--- config.mk ---
export PLATFORM = asap7
export DESIGN_NAME = uart_receiver
export DESIGN_NICKNAME = d
export VERILOG_FILES = /design/src/rtl/uart_receiver.sv
export SDC_FILE = /design/constraint.sdc
export NUM_CORES = 1
export LEC_CHECK = 0
export ABC_AREA = 1
export BUFFER_PORTS_ARGS = -buffer_cell BUFx2_ASAP7_75t_R
export CAP_MARGIN = 20
export CORE_UTILIZATION = 55
export CORNER = BC
export CTS_BUF_LIST = BUFx4_ASAP7_75t_R
export DETAILED_ROUTE_END_ITERATION = 16
export PLACE_DENSITY = 0.73
export SLEW_MARGIN = 25
export SYNTH_ARGS = -nofsm -noshare
export SYNTH_HDL_FRONTEND = slang
export SYNTH_SLANG_ARGS = --single-unit
--- constraint.sdc ---
# times in ps, capacitances in fF
create_clock -name i_clk -period 368 [get_ports i_clk]
set_clock_uncertainty 5 [all_clocks]
set_input_delay 18.4 -clock i_clk [delete_from_list [all_inputs] [get_ports i_clk]]
set_output_delay 18.4 -clock i_clk [all_outputs]
set_load 2 [all_outputs]
--- src/rtl/uart_receiver.sv ---
// Oversampled UART receiver: recovers LSB-first frames and reports each byte with a done strobe and error flags.
// Optional parity stage is compiled in when RX_PARITY_EN is defined.
module uart_receiver #(
  parameter int unsigned D_BITS     = 8,
  parameter int unsigned SP_BITS    = 1,
  parameter int unsigned OVERSAMPLE = 16,
  parameter int unsigned PARITY_ODD = 0
) (
  input  logic              i_clk,
  input  logic              i_rst_n,
  input  logic              i_rx,
  input  logic              i_s_tick,
  output logic [D_BITS-1:0] o_rx_data,
  output logic              o_rx_done,
  output logic              o_frame_err,
  output logic              o_parity_err,
  output logic              o_busy
);

  localparam int unsigned TK_W = (OVERSAMPLE > 1) ? $clog2(OVERSAMPLE) : 1;
  localparam int unsigned BC_W = (D_BITS > 1) ? $clog2(D_BITS) : 1;
  localparam int unsigned SB_W = (SP_BITS > 1) ? $clog2(SP_BITS) : 1;

  localparam logic [TK_W-1:0] TK_MID  = TK_W'(OVERSAMPLE / 2 - 1);
  localparam logic [TK_W-1:0] TK_END  = TK_W'(OVERSAMPLE - 1);
  localparam logic [BC_W-1:0] BC_LAST = BC_W'(D_BITS - 1);
  localparam logic [SB_W-1:0] SB_LAST = SB_W'(SP_BITS - 1);

`ifdef RX_PARITY_EN
  typedef enum logic [2:0] {
    ST_IDLE   = 3'd0,
    ST_START  = 3'd1,
    ST_DATA   = 3'd2,
    ST_PARITY = 3'd3,
    ST_STOP   = 3'd4
  } state_t;
`else
  typedef enum logic [2:0] {
    ST_IDLE  = 3'd0,
    ST_START = 3'd1,
    ST_DATA  = 3'd2,
    ST_STOP  = 3'd4
  } state_t;
`endif

  state_t            r_state;
  state_t            w_state_next;
  logic              r_rx_meta;
  logic              r_rx_s;
  logic [TK_W-1:0]   r_tk;
  logic [TK_W-1:0]   w_tk_next;
  logic [BC_W-1:0]   r_bc;
  logic [BC_W-1:0]   w_bc_next;
  logic [SB_W-1:0]   r_sb;
  logic [SB_W-1:0]   w_sb_next;
  logic [D_BITS-1:0] r_shift;
  logic [D_BITS-1:0] w_shift_next;
  logic              r_ferr_sticky;
  logic              w_ferr_next;
  logic [D_BITS-1:0] r_rx_data;
  logic [D_BITS-1:0] w_rx_data_next;
  logic              r_rx_done;
  logic              w_rx_done_next;
  logic              r_frame_err;
  logic              w_frame_err_next;
  logic              r_busy;
  logic              w_stop_low;

`ifdef RX_PARITY_EN
  logic              r_par_ok;
  logic              w_par_ok_next;
  logic              r_parity_err;
  logic              w_parity_err_next;
  logic              w_par_calc;

  // Odd sense folds in as an extra '1' so a correct frame always XORs to zero.
  assign w_par_calc = ^{r_shift, r_rx_s, 1'(PARITY_ODD)};
`else
  logic              w_unused_parity_odd;
  assign w_unused_parity_odd = 1'(PARITY_ODD);
`endif

  // Two-flop synchronizer; idles high so reset does not look like a start edge.
  always_ff @(posedge i_clk or negedge i_rst_n) begin
    if (!i_rst_n) begin
      r_rx_meta <= 1'b1;
      r_rx_s    <= 1'b1;
    end else begin
      r_rx_meta <= i_rx;
      r_rx_s    <= r_rx_meta;
    end
  end

  always_ff @(posedge i_clk or negedge i_rst_n) begin
    if (!i_rst_n) begin
      r_state       <= ST_IDLE;
      r_tk          <= '0;
      r_bc          <= '0;
      r_sb          <= '0;
      r_shift       <= '0;
      r_ferr_sticky <= 1'b0;
      r_rx_data     <= '0;
      r_rx_done     <= 1'b0;
      r_frame_err   <= 1'b0;
      r_busy        <= 1'b0;
`ifdef RX_PARITY_EN
      r_par_ok      <= 1'b1;
      r_parity_err  <= 1'b0;
`endif
    end else begin
      r_state       <= w_state_next;
      r_tk          <= w_tk_next;
      r_bc          <= w_bc_next;
      r_sb          <= w_sb_next;
      r_shift       <= w_shift_next;
      r_ferr_sticky <= w_ferr_next;
      r_rx_data     <= w_rx_data_next;
      r_rx_done     <= w_rx_done_next;
      r_frame_err   <= w_frame_err_next;
      r_busy        <= (w_state_next != ST_IDLE);
`ifdef RX_PARITY_EN
      r_par_ok      <= w_par_ok_next;
      r_parity_err  <= w_parity_err_next;
`endif
    end
  end

  assign w_stop_low = ~r_rx_s;

  always_comb begin
    w_state_next     = r_state;
    w_tk_next        = r_tk;
    w_bc_next        = r_bc;
    w_sb_next        = r_sb;
    w_shift_next     = r_shift;
    w_ferr_next      = r_ferr_sticky;
    w_rx_data_next   = r_rx_data;
    w_rx_done_next   = 1'b0;
    w_frame_err_next = r_frame_err;
`ifdef RX_PARITY_EN
    w_par_ok_next     = r_par_ok;
    w_parity_err_next = r_parity_err;
`endif

    case (r_state)
      ST_IDLE: begin
        if (!r_rx_s) begin
          w_state_next = ST_START;
          w_tk_next    = '0;
        end
      end

      // Validate the start bit at its midpoint; a high line here was a glitch.
      ST_START: begin
        if (i_s_tick) begin
          if (r_tk == TK_MID) begin
            w_tk_next = '0;
            if (!r_rx_s) begin
              w_state_next = ST_DATA;
              w_bc_next    = '0;
            end else begin
              w_state_next = ST_IDLE;
            end
          end else begin
            w_tk_next = r_tk + TK_W'(1);
          end
        end
      end

      ST_DATA: begin
        if (i_s_tick) begin
          if (r_tk == TK_END) begin
            w_tk_next    = '0;
            w_shift_next = {r_rx_s, r_shift[D_BITS-1:1]};
            if (r_bc == BC_LAST) begin
`ifdef RX_PARITY_EN
              w_state_next = ST_PARITY;
`else
              w_state_next = ST_STOP;
`endif
              w_sb_next   = '0;
              w_ferr_next = 1'b0;
            end else begin
              w_bc_next = r_bc + BC_W'(1);
            end
          end else begin
            w_tk_next = r_tk + TK_W'(1);
          end
        end
      end

`ifdef RX_PARITY_EN
      ST_PARITY: begin
        if (i_s_tick) begin
          if (r_tk == TK_END) begin
            w_tk_next     = '0;
            w_par_ok_next = ~w_par_calc;
            w_state_next  = ST_STOP;
            w_sb_next     = '0;
            w_ferr_next   = 1'b0;
          end else begin
            w_tk_next = r_tk + TK_W'(1);
          end
        end
      end
`endif

      // Frame ends at the middle of the last stop bit so back-to-back frames fit.
      ST_STOP: begin
        if (i_s_tick) begin
          if (r_tk == TK_END) begin
            w_tk_next   = '0;
            w_ferr_next = r_ferr_sticky | w_stop_low;
            if (r_sb == SB_LAST) begin
              w_rx_data_next   = r_shift;
              w_frame_err_next = r_ferr_sticky | w_stop_low;
              w_rx_done_next   = 1'b1;
              w_state_next     = ST_IDLE;
`ifdef RX_PARITY_EN
              w_parity_err_next = ~r_par_ok;
`endif
            end else begin
              w_sb_next = r_sb + SB_W'(1);
            end
          end else begin
            w_tk_next = r_tk + TK_W'(1);
          end
        end
      end

      default: begin
        w_state_next = ST_IDLE;
        w_tk_next    = '0;
      end
    endcase
  end

  assign o_rx_data   = r_rx_data;
  assign o_rx_done   = r_rx_done;
  assign o_frame_err = r_frame_err;
  assign o_busy      = r_busy;
`ifdef RX_PARITY_EN
  assign o_parity_err = r_parity_err;
`else
  assign o_parity_err = 1'b0;
`endif

endmodule

# Word level (Yosys, flattened, before mapping)
# Cells that the tools add are included.
[totals]
out_inout_bits = 12
mem_bits_ro = 0
mem_count = 0
latchBits = 0
ramBits = 0
register_bits = 33
wordCells = 83
[op_classes]
n_lt_le_gt_ge = 0
reduce_logical = 10
mux = 38
n_eq_ne = 17
mul = 0
add_sub_neg = 3
shift = 0
n_div = 0
n_bitwise = 3
[op_table]
columns = ["operator", "count"]
rows = [
  ["3-bit two-way mux", 15],
  ["4-bit two-way mux", 5],
  ["2-bit != test, second input constant", 10],
  ["1-bit two-way mux", 12],
  ["3-bit case mux with 4 select lines", 1],
  ["4-bit case mux with 3 select lines", 1],
  ["7-bit AND reduction", 1],
  ["3-bit equality test, second input constant", 2],
  ["3-bit case mux with 2 select lines", 1],
  ["3-bit AND reduction", 2],
  ["6-bit AND reduction", 1],
  ["4-bit by 1-bit adder with 4-bit output, second input constant", 1],
  ["4-bit by 3-bit equality test with 1-bit output, second input constant", 1],
  ["4-bit equality test, second input constant", 1],
  ["1-bit case mux with 2 select lines", 2],
  ["4-bit AND reduction", 1],
  ["2-bit nonzero test", 2],
  ["3-bit by 1-bit adder with 3-bit output, second input constant", 1],
  ["3-bit by 1-bit equality test with 1-bit output, second input constant", 1],
  ["3-bit by 2-bit equality test with 1-bit output, second input constant", 1],
  ["3-bit logical NOT", 1],
  ["3-bit nonzero test", 1],
  ["2-bit two-way mux", 1],
  ["2-bit by 1-bit != test with 1-bit output, second input constant", 1],
  ["4 further kinds", 5],
]

# Longest topological paths before layout
# Gate-level depths: netlist of the first run.
[depth]
word_depth = 6
depth_mapped = 8
ltp_nobuf = 7

# Least setup slack after synthesis of the first run
# OpenSTA, ideal clock, no wires.
[synth_path]
path_kind = "reg2reg"
startpoint = "register r_state[2]"
endpoint = "register r_bc[0]"
setup_ps = 15.0
required_time_ps = 348.0
period_less_slack_ps = 184.2
slack_ps = 183.8
arrival_ps = 164.2
path_stages_with_launch = 8
cell_sequence = "DFFASRHQNx1 > NAND2x2 > NOR2x2 > NAND2x1 > INVx1 > NAND2x1 > NAND3x1 > NAND2x1"
[synth_via]
elab_chain_len = 3
[synth_lines]
columns = ["item", "line", "text"]
rows = [
  ["start, declared", "46", "state_t r_state;"],
  ["start signal, assigned", "111", "r_state <= w_state_next;"],
  ["3-bit by 2-bit equality test with 1-bit output / 3-bit by 1-bit equality test with 1-bit output (equally long branches)", "145", "case (r_state)"],
  ["2-bit != test (no line) / 2-bit nonzero test (equally long branches)", "n/a", ""],
  ["7-bit AND reduction (no line)", "n/a", ""],
  ["end signal, assigned", "113", "r_bc <= w_bc_next;"],
  ["end, declared", "52", "logic [BC_W-1:0] r_bc;"],
]
# Several ways; a longest one is shown, not always the timed one.
# A chain may end at the register's enable or synchronous reset.

# Worst setup path in the final report of the first run
[layout_path]
startpoint = "register r_state[1]"
endpoint = "register r_ferr_sticky"
[layout_via]
elab_chain_len = 3
[layout_lines]
columns = ["item", "line", "text"]
rows = [
  ["3-bit by 2-bit equality test with 1-bit output / 3-bit equality test (equally long branches)", "145", ""],
  ["2-bit != test (no line) / 2-bit nonzero test (equally long branches)", "n/a", ""],
  ["6-bit AND reduction (no line)", "n/a", ""],
  ["end signal, assigned", "116", "r_ferr_sticky <= w_ferr_next;"],
  ["end, declared", "58", "logic r_ferr_sticky;"],
]
# Several ways; a longest one is shown, not always the timed one.

==> qor.csv, run 1 <==
metric,value,unit
crit_type,flip-flop to flip-flop,
n_fill_cell,262,
cts_buffers,5,
worst_pin_slew,113.1,ps
cts_buffer_depth,2,
drive_above_1_share,0.1959,
port-buffer-count,14,
fin_crit_sh,0.5443,
cp-end-kind,flip-flop,
h-tree-depth,2,
synth.most_common_cell,INVx1,
synth_cells,194,
cts-root-buf,BUFx4,
syn_area,26.78,um^2
whs,-5.007,ps
drt-total-wl,355,um
r2r_slack,168,ps
die_h,8.978,um
start_util,0.5741,
core-area,46.66,um^2
p_leak,15.90,nW
cts.reportedPaths.clkPinSlew,16,ps
ys_warn_count,1,
dp_slack,170.3,ps
final.setup.tns,0,ps
grt.total_usage,0.06443,
dr.pass1.iters,3,
grt_pass1_wl,648,um
r2r_end,r_ferr_sticky$_DFFE_PN0P_,
powerDensity,9705,nW/um^2
yosysTopAreaCell,DFFASRHQNx1,
die_area,80.60,um^2
clkSinkCount,32,
synth_common_cells,"INVx1 (38), DFFASRHQNx1 (32), NOR2x1 (23)",
drv_cap,0,
clkLatencyLatePin,41,ps
critPathArrivalTime,222,ps
crit_required,390,ps
drtAntennaViolNets,0,
grt_remaining_overflow,0,
drv_slew,0,
ys_seq_area_frac,0.4529,
synthTopCellsByArea,"DFFASRHQNx1 (45%), NOR2x1 (7.5%), NAND2x1 (6.5%), OAI21x1 (6.5%), INVx1 (6.2%)",
fin_util,0.6631,
dp_hpwl,276.7,um
wl_per_cell,1.203,um
status,finished with violations,
instances_no_fill,295,
final.min_clock_period,200.3,ps
drtIter0Drc,8,
final-setup-viol-count,0,
cts_tree,done,
fmax,4992,MHz
routabilityCongestion,0.5081,
ys_ff_latch,32,
async_reset_ff_frac,1.000,
critPathLaunchType,flip-flop,
relSlewSlack,0.6465,
grt_pass1_vias,1505,
rows,25,
via_per_inst,5.292,
synthFlopType,DFFASRHQNx1,
grt_max_degree,33,
dpl.cell_count,283,
syn_to_final_growth,15.52,%
reg2reg_depth,7,
vdd_drop_max,2.011,mV
r2r_start,r_state[1]$_DFF_PN0_,
finalHoldViolCount,5,
crit_fanout,18,
ios,16,
synth.top_cell.area_share,0.4529,
final_nets,248,
hold_class,input port to asynchronous set/reset pin,
n_antenna_cell,0,
rsz0062_at_grt,false,
vias,1561,
synth_area_per_cell,0.1381,um^2
layout_setup_ws,167.7,ps
violations,negative hold slack,
fp.dieW,8.978,um
ys_types,24,
drc,0,
==> state kept, by name (all words and copies together), names as in the netlist <==
| signal | flops |
|---|---|
| r_bc | 3 |
| o_rx_data | 8 |
| o_busy | 1 |
| r_ferr_sticky | 1 |
| r_state | 3 |
| r_tk | 4 |
| o_rx_done | 1 |
| r_shift | 8 |
| r_rx_meta | 1 |
| r_rx_s | 1 |
| o_frame_err | 1 |
==> worst max-delay path, cell delays in order (launching register included) <==
cell and delay [ps]:
DFFASRHQNx1 63, INVx2 20, NOR2x2 13, NAND2x2 14, NOR2x2 31, INVx2 18, NAND2x1 9, OAI21x1 9
==> stage by stage <==
stage | instance area, um^2 | total power, mW
final | 30.94 | 0.3003
after global routing | 30.94 | 0.3118
after CTS | 30.94 | 0.3026
after detailed placement | 29.95 | 0.2205
after global placement | 29.95 | 0.2203
after floorplan | 28.14 | 0.2147
==> final cells by class <==
cell class	instances	area (um^2)	share of cell area
clock buffer	5	0.5103	0.01649
tie	33	1.443	0.04665
clock inverter	3	0.1895	0.006126
timing repair buffer	18	1.312	0.04241
tap	50	1.458	0.04713
multi-input combinational	110	11.87	0.3836
inverter	44	2.027	0.06550
sequential	32	12.13	0.3921
==> worst max path at each step <==
stage / startpoint / endpoint / slack, ps / cells past startpoint
global route: r_state[1]$_DFF_PN0_ / r_ferr_sticky$_DFFE_PN0P_ / 162 / 7
detailed placement: r_state[1]$_DFF_PN0_ / r_ferr_sticky$_DFFE_PN0P_ / 170 / 7
finish: r_state[1]$_DFF_PN0_ / r_ferr_sticky$_DFFE_PN0P_ / 168 / 7
CTS: r_state[1]$_DFF_PN0_ / r_ferr_sticky$_DFFE_PN0P_ / 167 / 7
floorplan: r_state[2]$_DFF_PN0_ / r_bc[0]$_DFFE_PN0P_ / 184 / 7
global placement: r_state[1]$_DFF_PN0_ / r_ferr_sticky$_DFFE_PN0P_ / 172 / 7
==> logic make-up after synthesis <==
family | after synthesis | share of synthesized area
flip-flops | 32 | 0.4529
buffers and inverters | 50 | 0.1007
XOR/XNOR | 2 | 0.01198
AO/OA/AOI/OAI | 40 | 0.1568
other | 2 | 0.003266
AND/OR/NAND/NOR | 68 | 0.2744
==> where the power goes <==
part | leakage (nW) | switching [mW] | internal, mW
clock | 0.495 | 0.0464 | 0.0356
sequential | 3.84 | 0.0136 | 0.116
combinational | 11.6 | 0.0554 | 0.0332
total | 15.9 | 0.115 | 0.185
==> metal layers <==
layer  vias up  share of wire  routed length (um)  global-route usage
M7           -              0                   0                   0
M6           0              0                   0                   0
M5           0          0.023                   8             0.02308
M4          14          0.085                  30             0.02676
M3          51           0.48                 172              0.1259
M2         848           0.41                 144              0.1398
M1         648              -                   -                   -
==> layout by cell type (no fill, tap or decap), drive strengths merged <==
| master | count |
|---|---|
| NAND2 | 22 |
| NOR2 | 29 |
| AOI22 | 1 |
| AND3 | 1 |
| XOR2 | 1 |
| NAND3 | 10 |
| NOR3 | 1 |
| TIELO | 1 |
| AO21 | 17 |
| TIEHI | 32 |
| AOI21 | 7 |
| AND2 | 5 |
| BUF | 23 |
| INV | 47 |
| DFFASRHQN | 32 |
| OAI21 | 15 |
| XNOR2 | 1 |
==> timing repair <==
item,4_1_cts,5_1_grt
gates resized for setup,0,0
hold buffers,4,0
setup buffers,0,0
hold endpoints to repair,31,0
No activity file was read; power rests on OpenSTA's default activity.
==> inputs of run 2 (changes only) <==
--- a/config.mk
+++ b/config.mk
@@ -12,7 +12,7 @@
 export CORNER = BC
 export CTS_BUF_LIST = BUFx4_ASAP7_75t_R
 export DETAILED_ROUTE_END_ITERATION = 16
-export PLACE_DENSITY = 0.73
+export PLACE_DENSITY = 0.76
 export SLEW_MARGIN = 25
 export SYNTH_ARGS = -nofsm -noshare
 export SYNTH_HDL_FRONTEND = slang
==> constraint.sdc (replaced) <==
# times in ps, capacitances in fF
create_clock -name i_clk -period 160 [get_ports i_clk]
set_clock_uncertainty 5 [all_clocks]
set_input_delay 8 -clock i_clk [delete_from_list [all_inputs] [get_ports i_clk]]
set_output_delay 8 -clock i_clk [all_outputs]
set_load 2 [all_outputs]
==> run 2 against run 1 <==
Effect of this change: the flow finishes with violations (negative setup slack); fmax is 17% higher; sequential share of layout area fell by 5.2 points; wire length increased by 23%; count of clock-buffer cells in the layout unchanged; die area unchanged; flip-flop and latch count is the same.
==> qor.csv, run 2 (same netlist as run 1, synthesis figures left out) <==
metric,value,unit,change
cts_tree,done,,unchanged
drtAntennaViolNets,0,,unchanged
instances_no_fill,337,,was 295
cts.reportedPaths.clkPinSlew,17,ps,was 16 ps
critPathArrivalTime,195,ps,was 222 ps
min_from,i_s_tick,,
clkLatencyLatePin,41,ps,about the same
cp_top_family,flip-flops,,was simple AND/OR/NAND/NOR gates
port-buffer-count,14,,unchanged
drt-total-wl,438,um,was 355 um
crit_chain,INVx2 > NOR2x2 > NAND2x2 > NOR2x2 > BUFx6f > NOR2x1 > AO21x1,,was INVx2 > NOR2x2 > NAND2x2 > NOR2x2 > INVx2 > NAND2x1 > OAI21x1
crit_fanout,5,,was 18
clkSinkCount,32,,unchanged
multi_input_area,12.57,um^2,was 11.87 um^2
grt_pass1_vias,1759,,was 1505
dp_slack,-7.469,ps,was 170.3 ps
wl_m2,164,um,was 144 um
syn_to_final_growth,33.15,%,was 15.52%
hold_class,input port to flip-flop,,was input port to asynchronous set/reset pin
rsz0062_at_grt,true,,was false
h-tree-depth,2,,unchanged
r2r_slack,-12,ps,was 168 ps
cts_buffer_depth,2,,unchanged
cp-end-kind,flip-flop,,unchanged
cts_buffers,5,,unchanged
crit_required,183,ps,was 390 ps
rows,25,,unchanged
crit_type,flip-flop to flip-flop,,unchanged
crit_slowest_cell,DFFASRHQNx1,,unchanged
critPathLaunchType,flip-flop,,unchanged
drive_above_1_share,0.3589,,was 0.1959
fin_util,0.7644,,was 0.6631
routabilityCongestion,0.5206,,was 0.5081
switchingPower,0.3012,mW,was 0.1154 mW
cp_common_cell,NOR2x2,,
p_int,0.4893,mW,was 0.1849 mW
vdd_drop_max,6.377,mV,was 2.011 mV
drc,0,,unchanged
power_switching_share,0.3810,,was 0.3842
seq_area,12.13,um^2,unchanged
cts-root-buf,BUFx4,,unchanged
ios,16,,unchanged
path_buf_inv,2,,unchanged
wl_m3,229,um,was 172 um
core-area,46.66,um^2,unchanged
final-setup-viol-count,25,,was 0
clockPowerShare,0.249,,was 0.273
r2r_end,o_rx_data[5]$_DFFE_PN0P_,,was r_ferr_sticky$_DFFE_PN0P_
relSlewSlack,0.7319,,was 0.6465
grt_pass1_wl,735,um,was 648 um
r2r_start,r_state[1]$_DFF_PN0_,,unchanged
vias,1804,,was 1561
drtIter0Drc,16,,was 8
powerDensity,22170,nW/um^2,was 9705 nW/um^2
reg2reg_depth,7,,unchanged
p_leak,22.03,nW,was 15.90 nW
wl_m4,35,um,was 30 um
postPlaceCellArea,33.46,um^2,was 29.95 um^2
slowest_delay,54,ps,was 63 ps
grt_max_degree,25,,was 33
layout_setup_ws,-11.53,ps,was 167.7 ps
final.min_clock_period,171.5,ps,was 200.3 ps
n_fill_cell,232,,was 262
grt_remaining_overflow,0,,unchanged
dp_hpwl,332.1,um,was 276.7 um
status,finished with violations,,unchanged
wl_per_cell,1.300,um,was 1.203 um
die_h,8.978,um,unchanged
final.setup.tns,-193.4,ps,was 0 ps
finalHoldViolCount,0,,was 5
via_per_inst,5.353,,was 5.292
violations,negative setup slack,,was negative hold slack
whs_endpoint,r_tk[2]$_DFFE_PN0P_,,
drv_slew,0,,unchanged
fp.dieW,8.978,um,unchanged
final_nets,290,,was 248
layout_commonest_cell,INVx1,,unchanged
worst_pin_slew,85.80,ps,was 113.1 ps
drv_cap,0,,unchanged
stdcell_area,35.66,um^2,was 30.94 um^2
power_frac_seq,0.361,,was 0.432
n_antenna_cell,0,,unchanged
dr.pass1.iters,2,,was 3
holdPathStages,5,,
power,0.7906,mW,was 0.3003 mW
grt.total_usage,0.07288,,was 0.06443
whs,2.784,ps,was -5.007 ps
fin_crit_sh,1.072,,was 0.5443
start_util,0.5741,,unchanged
die_area,80.60,um^2,unchanged
dpl.cell_count,316,,was 283
fmax,5830,MHz,was 4992 MHz
comb_power_share,0.390,,was 0.295
mostFrequentLayoutCells,"INVx1 (35), DFFASRHQNx1 (32), TIEHIx1 (32)",,"was INVx1 (38), DFFASRHQNx1 (32), TIEHIx1 (32)"
-- run 2: cell types whose count changed in the layout (fill, tap and decap cells not counted), sizes merged --
cell  change
BUF      +42
-- run 2: worst max path at each step --
stage / startpoint / to / slack [ps] / cells past startpoint
2_1_floorplan: r_state[2]$_DFF_PN0_ / r_shift[7]$_DFFE_PN0P_ / -22 / 7
3_3_place_gp: r_state[1]$_DFF_PN0_ / r_tk[0]$_DFFE_PN0P_ / -7 / 8
3_5_place_dp: r_state[1]$_DFF_PN0_ / r_tk[0]$_DFFE_PN0P_ / -7 / 8
4_1_cts: r_tk[1]$_DFFE_PN0P_ / r_bc[0]$_DFFE_PN0P_ / -9 / 7
5_1_grt: r_state[1]$_DFF_PN0_ / o_rx_data[5]$_DFFE_PN0P_ / -17 / 7
6_report: r_state[1]$_DFF_PN0_ / o_rx_data[5]$_DFFE_PN0P_ / -12 / 7
-- run 2: power by group through the flow --
| stage | clock, mW | sequential (mW) | combinational (mW) |
|---|---|---|---|
| 6_report | 0.197 | 0.286 | 0.308 |
| 5_1_grt | 0.204 | 0.287 | 0.322 |
| 3_3_place_gp | 0 | 0.293 | 0.286 |
| 3_5_place_dp | 0 | 0.293 | 0.290 |
| 4_1_cts | 0.196 | 0.286 | 0.303 |
| 2_1_floorplan | 0 | 0.295 | 0.208 |
-- run 2: timing repair --
action | in CTS | in global routing
setup buffers | 1 | 1
hold buffers | 9 | 0
cloned | 1 | 1
pin swaps | 7 | 12
gates resized for setup | 5 | 7
hold endpoints to repair | 29 | 0
setup endpoints to repair | 23 | 28
-- run 2: layout make-up --
type                       count  area share
inverter                      44     0.05969
timing repair buffer          60      0.1460
sequential                    32      0.3401
clock buffer                   5     0.01431
multi-input combinational    110      0.3524
clock inverter                 3    0.006132
tap                           50     0.04088
tie                           33     0.04047
-- run 2: worst reg2reg max path, stage delays in order, from the launching register on --
cell and delay, ps:
DFFASRHQNx1 54, INVx2 17, NOR2x2 14, NAND2x2 14, NOR2x2 16, BUFx6f 19, NOR2x1 9, AO21x1 12
-- run 2: routing by layer --
metal / share of wire / track usage / up-vias
M6: 0 / 0 / 0
M2: 0.37 / 0.1607 / 981
M7: 0 / 0 / -
M5: 0.018 / 0.01593 / 0
M1: - / - / 733
M3: 0.52 / 0.1533 / 76
M4: 0.080 / 0.02308 / 14
==> inputs of run 3 (changes only) <==
--- a/config.mk
+++ b/config.mk
@@ -8,11 +8,13 @@
 export ABC_AREA = 1
 export BUFFER_PORTS_ARGS = -buffer_cell BUFx2_ASAP7_75t_R
 export CAP_MARGIN = 20
-export CORE_UTILIZATION = 55
+export CELL_PAD_IN_SITES_DETAIL_PLACEMENT = 2
+export CELL_PAD_IN_SITES_GLOBAL_PLACEMENT = 2
+export CORE_UTILIZATION = 38
 export CORNER = BC
 export CTS_BUF_LIST = BUFx4_ASAP7_75t_R
 export DETAILED_ROUTE_END_ITERATION = 16
-export PLACE_DENSITY = 0.76
+export PLACE_DENSITY = 0.77
 export SLEW_MARGIN = 25
 export SYNTH_ARGS = -nofsm -noshare
 export SYNTH_HDL_FRONTEND = slang
==> run 3 against run 2 <==
Effect of this change: the flow still finishes with violations (negative setup slack); critical path type unchanged; register-to-register slack barely moved; total power is essentially flat; die area grew 34%; largest power group unchanged; non-clock buffer count fell by 4; clock power increased by 2%; count of clock-buffer cells in the layout unchanged; final cell count increased by 1.8%; first-iteration DRC count increased by 75%; critical endpoint unchanged.
==> qor.csv, run 3 (same netlist as run 1, synthesis figures left out) <==
metric,value,unit,change
status,finished with violations,,unchanged
violations,negative setup slack,,unchanged
port-buffer-count,14,,unchanged
final.min_clock_period,170.5,ps,was 171.5 ps
core-area,67.36,um^2,was 46.66 um^2
dpl.cell_count,319,,was 316
dp_slack,-7.332,ps,was -7.469 ps
die_area,108.1,um^2,was 80.60 um^2
fmax,5865,MHz,was 5830 MHz
drv_cap,0,,unchanged
n_antenna_cell,0,,unchanged
worst_pin_slew,76.92,ps,was 85.80 ps
layout_setup_ws,-10.50,ps,was -11.53 ps
wl_m3,287,um,was 229 um
grt.total_usage,0.06483,,was 0.07288
wl_per_cell,1.539,um,was 1.300 um
fin_util,0.5383,,was 0.7644
final_nets,286,,was 290
clkLatencyLatePin,42,ps,was 41 ps
grt_pass1_vias,1891,,was 1759
fin_crit_sh,1.066,,was 1.072
drc,0,,unchanged
grt_pass1_wl,892,um,was 735 um
dr.pass1.iters,2,,unchanged
die_h,10.40,um,was 8.978 um
cts-root-buf,BUFx4,,unchanged
rows,30,,was 25
drive_above_1_share,0.3816,,was 0.3589
crit_start,r_tk[0]$_DFFE_PN0P_,,was r_state[1]$_DFF_PN0_
fp.dieW,10.40,um,was 8.978 um
final.setup.tns,-171.7,ps,was -193.4 ps
ios,16,,unchanged
drv_slew,0,,unchanged
wl_m4,15,um,was 35 um
vdd_drop_max,4.858,mV,was 6.377 mV
cp-endpoint,o_rx_data[5]$_DFFE_PN0P_,,unchanged
r2r_start,r_tk[0]$_DFFE_PN0P_,,was r_state[1]$_DFF_PN0_
dp_hpwl,385,um,was 332.1 um
drtIter0Drc,28,,was 16
syn_to_final_growth,35.39,%,was 33.15%
clkSinkCount,32,,unchanged
n_fill_cell,455,,was 232
crit_type,flip-flop to flip-flop,,unchanged
start_util,0.3976,,was 0.5741
relSlewSlack,0.7596,,was 0.7319
drt-total-wl,528,um,was 438 um
instances_no_fill,343,,was 337
h-tree-depth,2,,unchanged
vias,1815,,was 1804
cp-end-kind,flip-flop,,unchanged
reg2reg_depth,6,,was 7
hold_class,input port to flip-flop,,unchanged
cts_tree,done,,unchanged
critPathArrivalTime,194,ps,was 195 ps
critPathLaunchType,flip-flop,,unchanged
p_leak,22.28,nW,was 22.03 nW
grt_remaining_overflow,0,,unchanged
stdcell_area,36.26,um^2,was 35.66 um^2
cts.reportedPaths.clkPinSlew,17,ps,about the same
cts_buffers,5,,unchanged
final-setup-viol-count,26,,was 25
via_per_inst,5.292,,was 5.353
postPlaceCellArea,33.08,um^2,was 33.46 um^2
wl_m2,213,um,was 164 um
grt_max_degree,22,,was 25
crit_required,184,ps,was 183 ps
layout_commonest_cell,INVx1,,unchanged
r2r_slack,-10,ps,was -12 ps
r2r_end,o_rx_data[5]$_DFFE_PN0P_,,unchanged
finalHoldViolCount,0,,unchanged
routabilityCongestion,0.5131,,was 0.5206
powerDensity,21790,nW/um^2,was 22170 nW/um^2
cts_buffer_depth,2,,unchanged
drtAntennaViolNets,0,,unchanged
rsz0062_at_grt,true,,unchanged
crit_fanout,5,,unchanged
mostFrequentLayoutCells,"INVx1 (35), DFFASRHQNx1 (32), TIEHIx1 (32)",,unchanged
run 3: where the power goes:
part | switching (mW) | internal (mW)
clock | 0.117 | 0.0840
sequential | 0.0193 | 0.266
combinational | 0.172 | 0.131
run 3: routing by layer:
metal	up-vias	share of wire	GRT usage
M2	1043	0.40	0.1418
M4	13	0.028	0.01774
M3	37	0.54	0.1364
M6	0	0	0
M5	0	0.021	0.01806
M7	-	0	0
M1	722	-	-
run 3: how the worst min path moves through the flow:
stage	cells after the start	end	slack, ps	from
floorplan	0	r_rx_meta$_DFF_PN1_	-23	i_rst_n
global placement	1	r_rx_meta$_DFF_PN1_	4	i_rx
CTS	5	r_state[2]$_DFF_PN0_	3	i_s_tick
finish	5	r_state[2]$_DFF_PN0_	4	i_s_tick
detailed placement	1	r_rx_meta$_DFF_PN1_	4	i_rx
global route	4	r_tk[3]$_DFFE_PN0P_	5	i_s_tick
run 3: what timing repair did:
| action | CTS | global route |
|---|---|---|
| gates resized for setup | 13 | 11 |
| setup buffers | 3 | 2 |
| cloned | 2 | 0 |
| endpoints found under the hold margin | 26 | 0 |
| hold buffers | 9 | 0 |
| pin swaps | 9 | 4 |
| setup endpoints to repair | 23 | 26 |
run 3: through the flow:
stage / total power [mW] / hold WS, ps
after floorplan: 0.5029 / -22.79
after global placement: 0.5712 / 4.026
after detailed placement: 0.5748 / 4.118
after CTS: 0.7860 / 3.098
after global routing: 0.8160 / 4.892
final: 0.7902 / 3.941
run 3: worst max-delay path: stages, from the launching register on:
cell,delay [ps]
DFFASRHQNx1,50
NOR2x2,17
NAND3x2,21
NOR2x2,19
BUFx6f,20
NOR2x1,8
AO21x1,12
run 3: area by class of cell:
type / instances / area (um^2) / share of cell area
inverters: 44 / 2.129 / 0.05871
flip-flops and latches: 32 / 12.13 / 0.3345
clock inverters: 3 / 0.2187 / 0.006031
tie cells: 33 / 1.443 / 0.03981
clock buffers: 5 / 0.5103 / 0.01407
well taps: 60 / 1.750 / 0.04825
repair buffers: 56 / 4.899 / 0.1351
multi-input cells: 110 / 13.18 / 0.3635
